[config.mk]
export PLATFORM = ihp-sg13g2
export DESIGN_NAME = mips32_boot_loader
export DESIGN_NICKNAME = d
export VERILOG_FILES = /design/src/rtl/mips32_boot_pkg.sv /design/src/rtl/mips32_word_assembler.sv /design/src/rtl/mips32_boot_loader.sv
export SDC_FILE = /design/constraint.sdc
export NUM_CORES = 1
export LEC_CHECK = 0
export ABC_CLOCK_PERIOD_IN_PS = 1740
export BUFFER_PORTS_ARGS = -buffer_cell sg13g2_buf_2
export CAP_MARGIN = 0
export CORE_MARGIN = 20
export CORE_UTILIZATION = 45
export DETAILED_ROUTE_END_ITERATION = 10
export PLACE_DENSITY = 0.77
export SYNTH_ARGS = -nofsm -noshare
export SYNTH_HDL_FRONTEND = slang
export SYNTH_SLANG_ARGS = --single-unit
[constraint.sdc]
create_clock -name i_clk -period 1.74 [get_ports i_clk]
set_clock_uncertainty 0.1 [all_clocks]
set_input_delay 0 -clock i_clk [delete_from_list [all_inputs] [get_ports i_clk]]
set_output_delay 0 -clock i_clk [all_outputs]
set_load 0.1 [all_outputs]
[src/rtl/mips32_boot_pkg.sv]
// rtl/mips32_boot_pkg.sv - shared state encoding and frame constants for the boot loader
package mips32_boot_pkg;

    typedef enum logic [2:0] {
        IDLE   = 3'd0,
        CNT_HI = 3'd1,
        CNT_LO = 3'd2,
        DATA   = 3'd3,
        CSUM   = 3'd4,
        RUN    = 3'd5,
        ERR    = 3'd6
    } boot_state_t;

    localparam logic [7:0] DEFAULT_SYNC_BYTE = 8'hA5;

    localparam int HDR_BYTES  = 3;
    localparam int WORD_BYTES = 4;
    localparam int CSUM_BYTES = 1;

endpackage

[src/rtl/mips32_word_assembler.sv]
// rtl/mips32_word_assembler.sv - packs payload bytes MSB-first into words and keeps the XOR checksum
module mips32_word_assembler
    import mips32_boot_pkg::*;
(
    input  logic        i_clk,
    input  logic        i_rst_n,
    input  logic        i_clear,
    input  logic        i_valid,
    input  logic [7:0]  i_byte,
    output logic        o_word_done,
    output logic [31:0] o_word,
    output logic [7:0]  o_csum
);

    logic [1:0]  r_idx;
    logic [23:0] r_shift;
    logic [7:0]  r_csum;

    // Only three bytes need holding: the fourth is taken straight from the input.
    assign o_word      = {r_shift, i_byte};
    assign o_word_done = i_valid && (r_idx == 2'(WORD_BYTES - 1));
    assign o_csum      = r_csum;

    always_ff @(posedge i_clk or negedge i_rst_n) begin
        if (!i_rst_n) begin
            r_idx   <= 2'd0;
            r_shift <= 24'd0;
            r_csum  <= 8'd0;
        end else if (i_clear) begin
            r_idx   <= 2'd0;
            r_shift <= 24'd0;
            r_csum  <= 8'd0;
        end else if (i_valid) begin
            r_idx   <= r_idx + 2'd1;
            r_shift <= {r_shift[15:0], i_byte};
            r_csum  <= r_csum ^ i_byte;
        end
    end

endmodule

[src/rtl/mips32_boot_loader.sv]
// rtl/mips32_boot_loader.sv - framed byte-stream loader that fills instruction memory and releases the core
module mips32_boot_loader
    import mips32_boot_pkg::*;
#(
    parameter int         IM_ADDR_W = 10,
    parameter logic [7:0] SYNC_BYTE = DEFAULT_SYNC_BYTE
) (
    input  logic                 i_clk,
    input  logic                 i_rst_n,
    input  logic                 i_rx_valid,
    input  logic [7:0]           i_rx_data,
    output logic                 o_rx_ready,
    input  logic                 i_reload,
    output logic                 o_im_we,
    output logic [IM_ADDR_W-1:0] o_im_addr,
    output logic [31:0]          o_im_wdata,
    output logic                 o_core_run,
    output logic                 o_load_error,
    output logic [IM_ADDR_W:0]   o_words_loaded
);

    localparam logic [16:0] CAPACITY = 17'd1 << IM_ADDR_W;

    boot_state_t          r_state;
    logic                 r_rx_ready;
    logic                 r_core_run;
    logic                 r_load_error;
    logic [7:0]           r_cnt_hi;
    logic [IM_ADDR_W:0]   r_count;
    logic [IM_ADDR_W:0]   r_words;
    logic                 r_im_we;
    logic [31:0]          r_im_wdata;

    logic                 w_accept;
    logic [15:0]          w_n;
    logic                 w_asm_clear;
    logic                 w_asm_valid;
    logic                 w_word_done;
    logic [31:0]          w_word;
    logic [7:0]           w_csum;
    logic [IM_ADDR_W:0]   w_words_inc;
    logic                 w_last_word;

    assign o_rx_ready  = r_rx_ready && !i_reload;
    assign w_accept    = o_rx_ready && i_rx_valid;
    assign w_n         = {r_cnt_hi, i_rx_data};
    assign w_asm_clear = i_reload || (w_accept && r_state == CNT_LO);
    assign w_asm_valid = w_accept && (r_state == DATA);
    assign w_words_inc = r_words + {{IM_ADDR_W{1'b0}}, 1'b1};
    // No write can still be pending when a word completes, so r_words is the index of the word in flight.
    assign w_last_word = (w_words_inc == r_count);

    mips32_word_assembler u_asm (
        .i_clk       (i_clk),
        .i_rst_n     (i_rst_n),
        .i_clear     (w_asm_clear),
        .i_valid     (w_asm_valid),
        .i_byte      (i_rx_data),
        .o_word_done (w_word_done),
        .o_word      (w_word),
        .o_csum      (w_csum)
    );

    always_ff @(posedge i_clk or negedge i_rst_n) begin
        if (!i_rst_n) begin
            r_state      <= IDLE;
            r_rx_ready   <= 1'b0;
            r_core_run   <= 1'b0;
            r_load_error <= 1'b0;
            r_cnt_hi     <= 8'd0;
            r_count      <= '0;
            r_words      <= '0;
            r_im_we      <= 1'b0;
            r_im_wdata   <= 32'd0;
        end else begin
            r_im_we <= w_word_done;
            if (w_word_done) begin
                r_im_wdata <= w_word;
            end
            if (r_im_we) begin
                r_words <= w_words_inc;
            end
            if (r_state == IDLE) begin
                r_rx_ready <= 1'b1;
            end

            if (i_reload) begin
                r_state      <= IDLE;
                r_rx_ready   <= 1'b1;
                r_core_run   <= 1'b0;
                r_load_error <= 1'b0;
                r_words      <= '0;
            end else if (w_accept) begin
                case (r_state)
                    IDLE: begin
                        if (i_rx_data == SYNC_BYTE) begin
                            r_state <= CNT_HI;
                        end
                    end
                    CNT_HI: begin
                        r_cnt_hi <= i_rx_data;
                        r_state  <= CNT_LO;
                    end
                    CNT_LO: begin
                        r_count <= w_n[IM_ADDR_W:0];
                        r_words <= '0;
                        if ({1'b0, w_n} > CAPACITY) begin
                            r_state      <= ERR;
                            r_rx_ready   <= 1'b0;
                            r_load_error <= 1'b1;
                        end else if (w_n == 16'd0) begin
                            r_state <= CSUM;
                        end else begin
                            r_state <= DATA;
                        end
                    end
                    DATA: begin
                        if (w_word_done && w_last_word) begin
                            r_state <= CSUM;
                        end
                    end
                    CSUM: begin
                        r_rx_ready <= 1'b0;
                        if (i_rx_data == w_csum) begin
                            r_state    <= RUN;
                            r_core_run <= 1'b1;
                        end else begin
                            r_state      <= ERR;
                            r_load_error <= 1'b1;
                        end
                    end
                    default: begin
                        r_state <= r_state;
                    end
                endcase
            end
        end
    end

    assign o_im_we        = r_im_we;
    assign o_im_addr      = r_words[IM_ADDR_W-1:0];
    assign o_im_wdata     = r_im_wdata;
    assign o_core_run     = r_core_run;
    assign o_load_error   = r_load_error;
    assign o_words_loaded = r_words;

endmodule

==> results of run 1 <==
worst reg2reg max path, stage delays in order (launching register included):
cell and delay [ns]:
dfrbpq_1 0.25, and4_1 0.30, nand3_1 0.17, mux2_1 0.17, a22oi_1 0.08, or4_1 0.23, a221oi_1 0.16
where the power goes:
group | total, W | internal, W | switching, W
clock network | 0.00212 | 0.00143 | 0.000689
registers | 0.00327 | 0.00325 | 0.0000178
logic | 0.000198 | 0.0000825 | 0.000116
cell families after synthesis:
family | count (synthesis) | share of synthesized area
muxes | 53 | 0.1098
buffers and inverters | 76 | 0.06359
xor gates and xnor gates | 28 | 0.04640
and+or+nand+nor | 132 | 0.1355
AOI/OAI and AO/OA | 63 | 0.06875
DFF | 103 | 0.5760
registers in the layout, indices dropped and copies added, names as in the netlist:
name and count:
r_count 11, o_core_run 1, u_asm.r_shift 24, o_load_error 1, r_rx_ready 1, r_cnt_hi 8
r_state 3, u_asm.o_csum 8, o_words_loaded 11, o_im_we 1, u_asm.r_idx 2, o_im_wdata 32
worst min path at each step:
| stage | from | end |
|---|---|---|
| floorplan | i_rst_n | o_core_run$_DFFE_PN0P_ |
| global placement | i_rx_data[5] | r_count[5]$_DFFE_PN0P_ |
| detailed placement | i_rx_data[5] | r_count[5]$_DFFE_PN0P_ |
| CTS | u_asm.r_shift[20]$_DFFE_PN0P_ | u_asm.r_shift[20]$_DFFE_PN0P_ |
| global route | u_asm.r_shift[18]$_DFFE_PN0P_ | u_asm.r_shift[18]$_DFFE_PN0P_ |
| finish | u_asm.r_shift[20]$_DFFE_PN0P_ | u_asm.r_shift[20]$_DFFE_PN0P_ |
cells in the mapped netlist, types with 5 or more instances:
cell type,number,area share
buf_2,13,0.013
nand2b_1,6,0.0062
nand4_1,7,0.0087
nor2_1,28,0.023
buf_1,33,0.027
xor2_1,20,0.033
nor4_1,8,0.0099
nand3_1,28,0.029
o21ai_1,44,0.046
mux2_1,53,0.11
nand2_1,28,0.023
dfrbpq_1,103,0.58
inv_1,28,0.017
xnor2_1,8,0.013
and3_1,5,0.0072
a21oi_1,10,0.010
routing by layer:
layer,part of all wire,global-route usage,vias to the layer above
Metal3,0.45,0.1044,79
Metal1,-,-,1826
Metal2,0.52,0.1617,1593
Metal4,0.025,0,0
Metal5,0,0,-
cell type report:
cell class                 count  area [sq um]
clock buffer                  23         792.9
timing repair buffer         129          1168
fill                         970          8566
inverter                      28         152.4
sequential                   103          5053
multi-input combinational    276          3161
clock inverter                 9         48.99
metrics by stage:
| step | std cells | TNS, ns |
|---|---|---|
| floorplan | 455 | -0.04854 |
| global placement | 525 | 0 |
| detailed placement | 525 | 0 |
| CTS | 568 | 0 |
| global route | 568 | 0 |
| finish | 568 | 0 |
==> flow_summary.json, run 1 <==
{
  "vdd_drop_max_mv": 5.291,
  "relSlewSlack": 0.8478,
  "postPlaceCellArea_sq_um": 9355,
  "postLayoutCellArea_sq_um": 10380,
  "wl_metal4_um": 385,
  "synthesis.instances": 455,
  "tap_cells": 0,
  "cts_made_buffers": 17,
  "maxCapViolations": 0,
  "layout_commonest_cell": "dfrbpq_1",
  "finalCriticalPeriod_ns": 1.604,
  "cp_cell_sequence": "and4_1, nand3_1, mux2_1, a22oi_1, or4_1, a221oi_1",
  "dieArea_sq_um": 32230,
  "crit_path_end": "r_state[2]$_DFFE_PN0P_",
  "initial_utilization": 0.4625,
  "hp-class": "reg2reg",
  "drt_first_pass_iters": 4,
  "drt-metal2-wl_um": 7999,
  "antenna_cells": 0,
  "critPathKind": "reg2reg",
  "cp_max_fo": 7,
  "post-route-util": 0.5478,
  "syn_to_final_growth_pct": 18.46,
  "ant_nets": 0,
  "routabilityCongestion": 0.5535,
  "ff2ff_setup_slack_ns": 0.14,
  "antenna_found_initial": 0,
  "track_usage": 0.06494,
  "ys_ff_latch": 103,
  "cts.repair.resized": 0,
  "worst_slack_ns": 0.1361,
  "rsz0062_at_grt": "false",
  "leakagePower_nw": 609.3,
  "endpoint_kind": "register",
  "cp-start-kind": "register",
  "tightest_slew_ns": 0.3816,
  "required_ns": 1.78,
  "avgSynthCellArea_sq_um": 19.25,
  "r2r_cells": 6,
  "yosys.cell_types.count": 29,
  "drt_iter0_markers": 184,
  "coreArea_sq_um": 18940,
  "rows": 36,
  "num_vias": 3498,
  "grt_max_degree": 17,
  "die_x_um": 179.5,
  "critPathTopFamily": "simple AND/OR/NAND/NOR gates",
  "hold_path_depth": 2,
  "clock_tree.root_cell": "buf_8",
  "drt-wirelength-per-cell_um": 26.93,
  "layout_common_cells": "99 x dfrbpq_1, 69 x buf_2, 54 x buf_1",
  "syn_nets": 467,
  "dp_slack_ns": 0.1728,
  "cts_sinks": 103,
  "ios": 69,
  "slew_violations": 0,
  "cts_tree": "done",
  "grt_pass1_wl_um": 23910,
  "status": "finished, violations left",
  "yosysSeqAreaShare": 0.5760,
  "fin_hold_ws_ns": 0.1875,
  "dieHeight_um": 179.5,
  "drive_gt1_frac": 0.1655,
  "finalNetCount": 567,
  "r2r_end": "r_state[2]$_DFFE_PN0P_",
  "hold_buffers": 11,
  "clockBufferDepth": 2,
  "hold_viol": 0,
  "violations": "fanout limit",
  "setup_viol": 0,
  "reg2reg_from": "o_words_loaded[2]$_DFF_PN0_",
  "startpoint": "o_words_loaded[2]$_DFF_PN0_",
  "wl_metal3_um": 6913,
  "cp.depth": 6,
  "htree_levels": 4,
  "clock_latency_ns": 0.29,
  "power.total_w": 0.005583,
  "wl_um": 15300,
  "critPathMaxStageDelay_ns": 0.30,
  "synth_flop_cell": "dfrbpq_1",
  "arrival_ns": 1.65,
  "final.period_utilization": 0.9218,
  "grt_pass1_vias": 3686,
  "clkTransAtPathRegs_ns": 0.03,
  "cts_setup_buffers": 0,
  "gr-total-overflow": 0,
  "fmax_mhz": 623.5,
  "ys_warn_count": 1,
  "p_per_area_nw_per_um2": 538.0,
  "drc_errors": 0,
  "crit_path_top_delay_cell": "and4_1",
  "synth_area_sq_um": 8760,
  "hpwlAfterDp_um": 11380,
  "path_buf_inv": 0,
  "fanout_violations": 1,
  "port_buffers": 68,
  "routed_via_density": 6.158
}
Power figures use the tool's default switching activity.
==> inputs of run 2 (changes only) <==
- BUFFER_PORTS_ARGS: -buffer_cell sg13g2_buf_2 -> -buffer_cell sg13g2_buf_1
- REMOVE_ABC_BUFFERS: default -> 1
==> run 2 against run 1 <==
- the flow still finishes with violations (fanout limit)
- via count shrank 0.60%
- die area stayed put
- combinational power shrank 2%
- sequential power is essentially flat
- sequential share of layout area rose by 0.41 points
- power down 0.84%
- largest cell class unchanged
- highest routed layer unchanged
==> flow_summary.json, run 2 (synthesis gave the netlist of run 1 again) <==
{
  "status": "finished, violations left",
  "violations": "fanout limit",
  "die_x_um": 179.5,
  "syn_to_final_growth_pct": 17.29,
  "power.total_w": 0.005536,
  "clockBufferDepth": 2,
  "cts_made_buffers": 17,
  "drt_iter0_markers": 193,
  "largest_reg_flops": 32,
  "grt_pass1_vias": 3526,
  "arrival_ns": 1.74,
  "postPlaceCellArea_sq_um": 9257,
  "rsz0062_at_grt": "false",
  "cp_max_fo": 7,
  "port_buffers": 68,
  "clock_latency_ns": 0.30,
  "antenna_cells": 0,
  "coreArea_sq_um": 18940,
  "slew_violations": 0,
  "drt-metal2-wl_um": 7840,
  "drt-wirelength-per-cell_um": 26.56,
  "setup_viol": 0,
  "drc_errors": 0,
  "layout_common_cells": "127 x buf_1, 103 x dfrbpq_1, 53 x mux2_1",
  "clkTransAtPathRegs_ns": 0.03,
  "worst_slack_ns": 0.08209,
  "dieHeight_um": 179.5,
  "postLayoutCellArea_sq_um": 10270,
  "ios": 69,
  "cp-start-kind": "primary input",
  "dieArea_sq_um": 32230,
  "clock_tree.root_cell": "buf_8",
  "relSlewSlack": 0.8254,
  "required_ns": 1.82,
  "path_buf_inv": 3,
  "crit_path_top_delay_cell": "dlygate4sd3_1",
  "wl_um": 15190,
  "routed_via_density": 6.079,
  "critPathMaxStageDelay_ns": 0.38,
  "rows": 36,
  "fmax_mhz": 603.2,
  "grt_pass1_wl_um": 23870,
  "antenna_found_initial": 0,
  "maxCapViolations": 0,
  "wl_metal4_um": 574,
  "cts_sinks": 103,
  "leakagePower_nw": 607.4,
  "finalNetCount": 577,
  "p_per_area_nw_per_um2": 538.8,
  "htree_levels": 4,
  "finalCriticalPeriod_ns": 1.658,
  "hold_viol": 0,
  "ant_nets": 0,
  "hpwlAfterDp_um": 11490,
  "wl_metal3_um": 6776,
  "tap_cells": 0,
  "hp-class": "in2reg",
  "drt_first_pass_iters": 4,
  "endpoint_kind": "register",
  "tightest_slew_ns": 0.4377,
  "critPathKind": "in2reg",
  "layout_commonest_cell": "buf_1",
  "fanout_violations": 1,
  "routabilityCongestion": 0.5366,
  "nFillCells": 997,
  "critPathTopFamily": "buffers and inverters",
  "drive_gt1_frac": 0.03671,
  "vdd_drop_max_mv": 8.391,
  "cts_tree": "done",
  "cp_cell_sequence": "dlygate4sd3_1, buf_1, nor4_1, nand3_1, a21oi_1, o21ai_1, nand4_1, o21ai_1, dlygate4sd3_1",
  "gr-total-overflow": 0,
  "num_vias": 3477,
  "track_usage": 0.06584,
  "grt_max_degree": 17,
  "dp_slack_ns": 0.1689,
  "initial_utilization": 0.4625,
  "final.period_utilization": 0.9528
}
run 2: routing by layer:
metal   vias to the layer above  global-route usage  part of all wire
Metal5                        -                   0                 0
Metal4                        0           0.0004263             0.038
Metal3                       88              0.1024              0.45
Metal1                     1840                   -                 -
Metal2                     1549              0.1680              0.52
run 2: path summary, 6_finish.rpt:
check / from / to / slack [ns] / cells past startpoint
min in group asynchronous: i_rst_n / u_asm.o_csum[5]$_DFFE_PN0P_ / 0.33 / 2
max in group asynchronous: i_rst_n / o_im_wdata[24]$_DFFE_PN0P_ / 0.67 / 4
min: i_rx_data[0] / u_asm.r_shift[0]$_DFFE_PN0P_ / 0.02 / 4
max reg2reg: o_words_loaded[2]$_DFF_PN0_ / r_state[2]$_DFFE_PN0P_ / 0.16 / 6
max: i_rx_data[1] / o_load_error$_DFFE_PN0P_ / 0.08 / 9
min reg2reg: u_asm.r_shift[23]$_DFFE_PN0P_ / u_asm.r_shift[23]$_DFFE_PN0P_ / 0.19 / 2
run 2: cell type report:
cell class / count / area, sq um / share of cell area
multi-input combinational: 276 / 3168 / 0.3083
inverter: 28 / 152.4 / 0.01483
sequential: 103 / 5046 / 0.4911
timing repair buffer: 139 / 1110 / 0.1081
clock inverter: 9 / 48.99 / 0.004768
clock buffer: 17 / 749.3 / 0.07293
run 2: what timing repair did:
item                                    4_1_cts  5_1_grt
resized for setup                             0        1
hold endpoints to repair                     31        0
setup buffers                                 0        4
hold buffers                                 11        0
endpoints found under the setup margin        0        1
run 2: per-stage QoR:
step / util / std cells / hold slack (ns) / TNS [ns]
5_1_grt: 0.5424 / 572 / 0.02040 / 0
4_1_cts: 0.5403 / 568 / 0.02394 / 0
2_1_floorplan: - / 407 / -0.04425 / -17.51
6_report: 0.5424 / 572 / 0.01526 / 0
3_5_place_dp: 0.4887 / 531 / 0.1596 / 0
3_3_place_gp: 0.4887 / 531 / 0.1511 / 0
run 2: worst reg2reg max path, stage by stage, from the launching register on:
cell and delay [ns]:
dfrbpq_1 0.25, and4_1 0.29, nand3_1 0.16, mux2_1 0.17
a22oi_1 0.08, or4_1 0.23, a221oi_1 0.15
run 2: power by group:
part           internal, W  total (W)  switching (W)
logic            0.0000799   0.000194       0.000114
registers          0.00325    0.00327      0.0000180
clock network      0.00139    0.00208       0.000684
==> inputs of run 3 (changes only) <==
- CTS_BUF_LIST: default -> sg13g2_buf_16
==> run 3 against run 2 <==
- the run still ends with fanout limit unresolved
- worst hold slack lost 0.0063 ns
- sequential share of layout area grew 0.64 points
- power grew 0.54%
- utilization shrank 0.70 points
- final cell count shrank 1.9%
- setup slack gained 0.086 ns
- wire length shrank 1.2%
- largest power group unchanged
- highest routed layer unchanged
==> flow_summary.json, run 3 (synthesis gave the netlist of run 1 again) <==
{
  "status": "finished, violations left",
  "violations": "fanout limit",
  "cp_max_fo": 7,
  "crit_path_top_delay_cell": "dlygate4sd3_1",
  "reg2reg_from": "o_words_loaded[2]$_DFF_PN0_",
  "die_x_um": 179.5,
  "combinationalPowerShare": 0.033,
  "gr-total-overflow": 0,
  "finalCriticalPeriod_ns": 1.572,
  "cts.repair.resized": 0,
  "largest_reg_flops": 32,
  "fmax_mhz": 636.0,
  "vdd_drop_max_mv": 9.398,
  "power.clock.fraction": 0.379,
  "dieHeight_um": 179.5,
  "layout_common_cells": "123 x buf_1, 103 x dfrbpq_1, 53 x mux2_1",
  "cp-start-kind": "primary input",
  "clkTransAtPathRegs_ns": 0.03,
  "dieArea_sq_um": 32230,
  "drive_gt1_frac": 0.03565,
  "switching_power_w": 0.0008161,
  "wl_metal3_um": 6785,
  "nFillCells": 1011,
  "clockBufferDepth": 2,
  "cp_common_cell": "o21ai_1",
  "initial_utilization": 0.4625,
  "finalNetCount": 566,
  "layout_commonest_cell": "buf_1",
  "ff2ff_setup_slack_ns": 0.17,
  "hpwlAfterDp_um": 11490,
  "startpoint": "i_rx_data[3]",
  "slew_violations": 0,
  "antenna_cells": 0,
  "track_usage": 0.06556,
  "tightest_slew_ns": 0.4407,
  "setup_viol": 0,
  "hold_viol": 0,
  "syn_to_final_growth_pct": 15.78,
  "crit_path_end": "r_state[0]$_DFFE_PN0P_",
  "cts_sinks": 103,
  "wl_metal4_um": 476,
  "drt-wirelength-per-cell_um": 26.76,
  "port_buffers": 68,
  "critPathMaxStageDelay_ns": 0.36,
  "htree_levels": 4,
  "cp_cell_sequence": "dlygate4sd3_1, buf_1, nor4_1, nand3_1, mux2_1, a221oi_1, o21ai_1, o21ai_1",
  "leakagePower_nw": 612.7,
  "antenna_found_initial": 0,
  "sequentialPowerShare": 0.588,
  "routabilityCongestion": 0.5366,
  "required_ns": 1.72,
  "critPathTopFamily": "buffers and inverters",
  "r2r_cells": 6,
  "cts_tree": "done",
  "maxCapViolations": 0,
  "endpoint_kind": "register",
  "r2r_end": "r_state[2]$_DFFE_PN0P_",
  "final.period_utilization": 0.9037,
  "clock_latency_ns": 0.21,
  "ios": 69,
  "fanout_violations": 1,
  "multi_input_area_sq_um": 3157,
  "rows": 36,
  "drt_first_pass_iters": 4,
  "coreArea_sq_um": 18940,
  "ant_nets": 0,
  "seqCellArea_sq_um": 5046,
  "rsz0062_at_grt": "false",
  "routed_via_density": 6.045,
  "cp.depth": 8,
  "path_buf_inv": 2,
  "wl_um": 15010,
  "dp_slack_ns": 0.1689,
  "p_per_area_nw_per_um2": 548.8,
  "num_vias": 3391,
  "finalSetupTns_ns": 0,
  "arrival_ns": 1.56,
  "grt_max_degree": 17,
  "drt-metal2-wl_um": 7751,
  "critPathKind": "in2reg",
  "power.total_w": 0.005566,
  "grt_pass1_vias": 3511,
  "grt_pass1_wl_um": 23800,
  "tap_cells": 0,
  "cts_setup_buffers": 0,
  "relSlewSlack": 0.8242,
  "cts_made_buffers": 17,
  "drt_iter0_markers": 208,
  "swShare": 0.1466,
  "drc_errors": 0,
  "clock_tree.root_cell": "buf_16",
  "worst_slack_ns": 0.1676,
  "p_int_w": 0.004749,
  "hp-class": "in2reg"
}
[run 3: cell types whose count changed in the layout (fill, tap and decap cells not counted), sizes merged]
cell and change:
buf -4, dlygate4sd3 -7
[run 3: through the flow]
step                area [sq um]  hold slack [ns]  utilization  instances
global route               10140          0.01177       0.5354        561
floorplan                   8355         -0.04425            -        407
CTS                        10140         0.003670       0.5354        561
finish                     10140         0.008970       0.5354        561
detailed placement          9257           0.1596       0.4887        531
global placement            9257           0.1511       0.4887        531
[run 3: worst register-to-register path, stage delays in order, from the launching register on]
cell and delay (ns):
dfrbpq_1 0.25, and4_1 0.29, nand3_1 0.16, mux2_1 0.17, a22oi_1 0.08, or4_1 0.23, a221oi_1 0.15
[run 3: power groups by stage]
stage	sequential [W]	clock, W	combinational (W)
3_5_place_dp	0.00330	0	0.000179
6_report	0.00327	0.00211	0.000184
3_3_place_gp	0.00329	0	0.000173
5_1_grt	0.00327	0.00223	0.000203
2_1_floorplan	0.00329	0	0.0000914
4_1_cts	0.00327	0.00214	0.000185
[run 3: timing repair]
action                                 4_1_cts  5_1_grt
hold buffers                                 4        0
endpoints found under the hold margin        7        0
setup endpoints to repair                    0        0
[run 3: metal layers]
layer,GRT usage,vias to the layer above,part of all wire
Metal5,0,-,0
Metal4,0.0004263,0,0.032
Metal3,0.1025,82,0.45
Metal2,0.1665,1493,0.52
Metal1,-,1816,-
[run 3: cell type report]
type,instances,area share
multi-input combinational,276,0.3113
sequential,103,0.4975
clock inverter,9,0.004830
inverter,28,0.01503
timing repair buffer,128,0.09535
clock buffer,17,0.07603
[run 3: worst min path at each step]
stage | from | to | slack, ns | cells past startpoint
after floorplan | i_reload | r_state[2]$_DFFE_PN0P_ | -0.04 | 1
after global placement | i_rx_data[5] | r_count[5]$_DFFE_PN0P_ | 0.15 | 3
after detailed placement | i_rx_data[5] | r_count[5]$_DFFE_PN0P_ | 0.16 | 3
after CTS | i_rx_data[6] | u_asm.r_shift[6]$_DFFE_PN0P_ | 0.004 | 3
after global routing | i_rx_data[6] | r_cnt_hi[6]$_DFFE_PN0P_ | 0.01 | 2
final | i_reload | r_state[2]$_DFFE_PN0P_ | 0.009 | 3
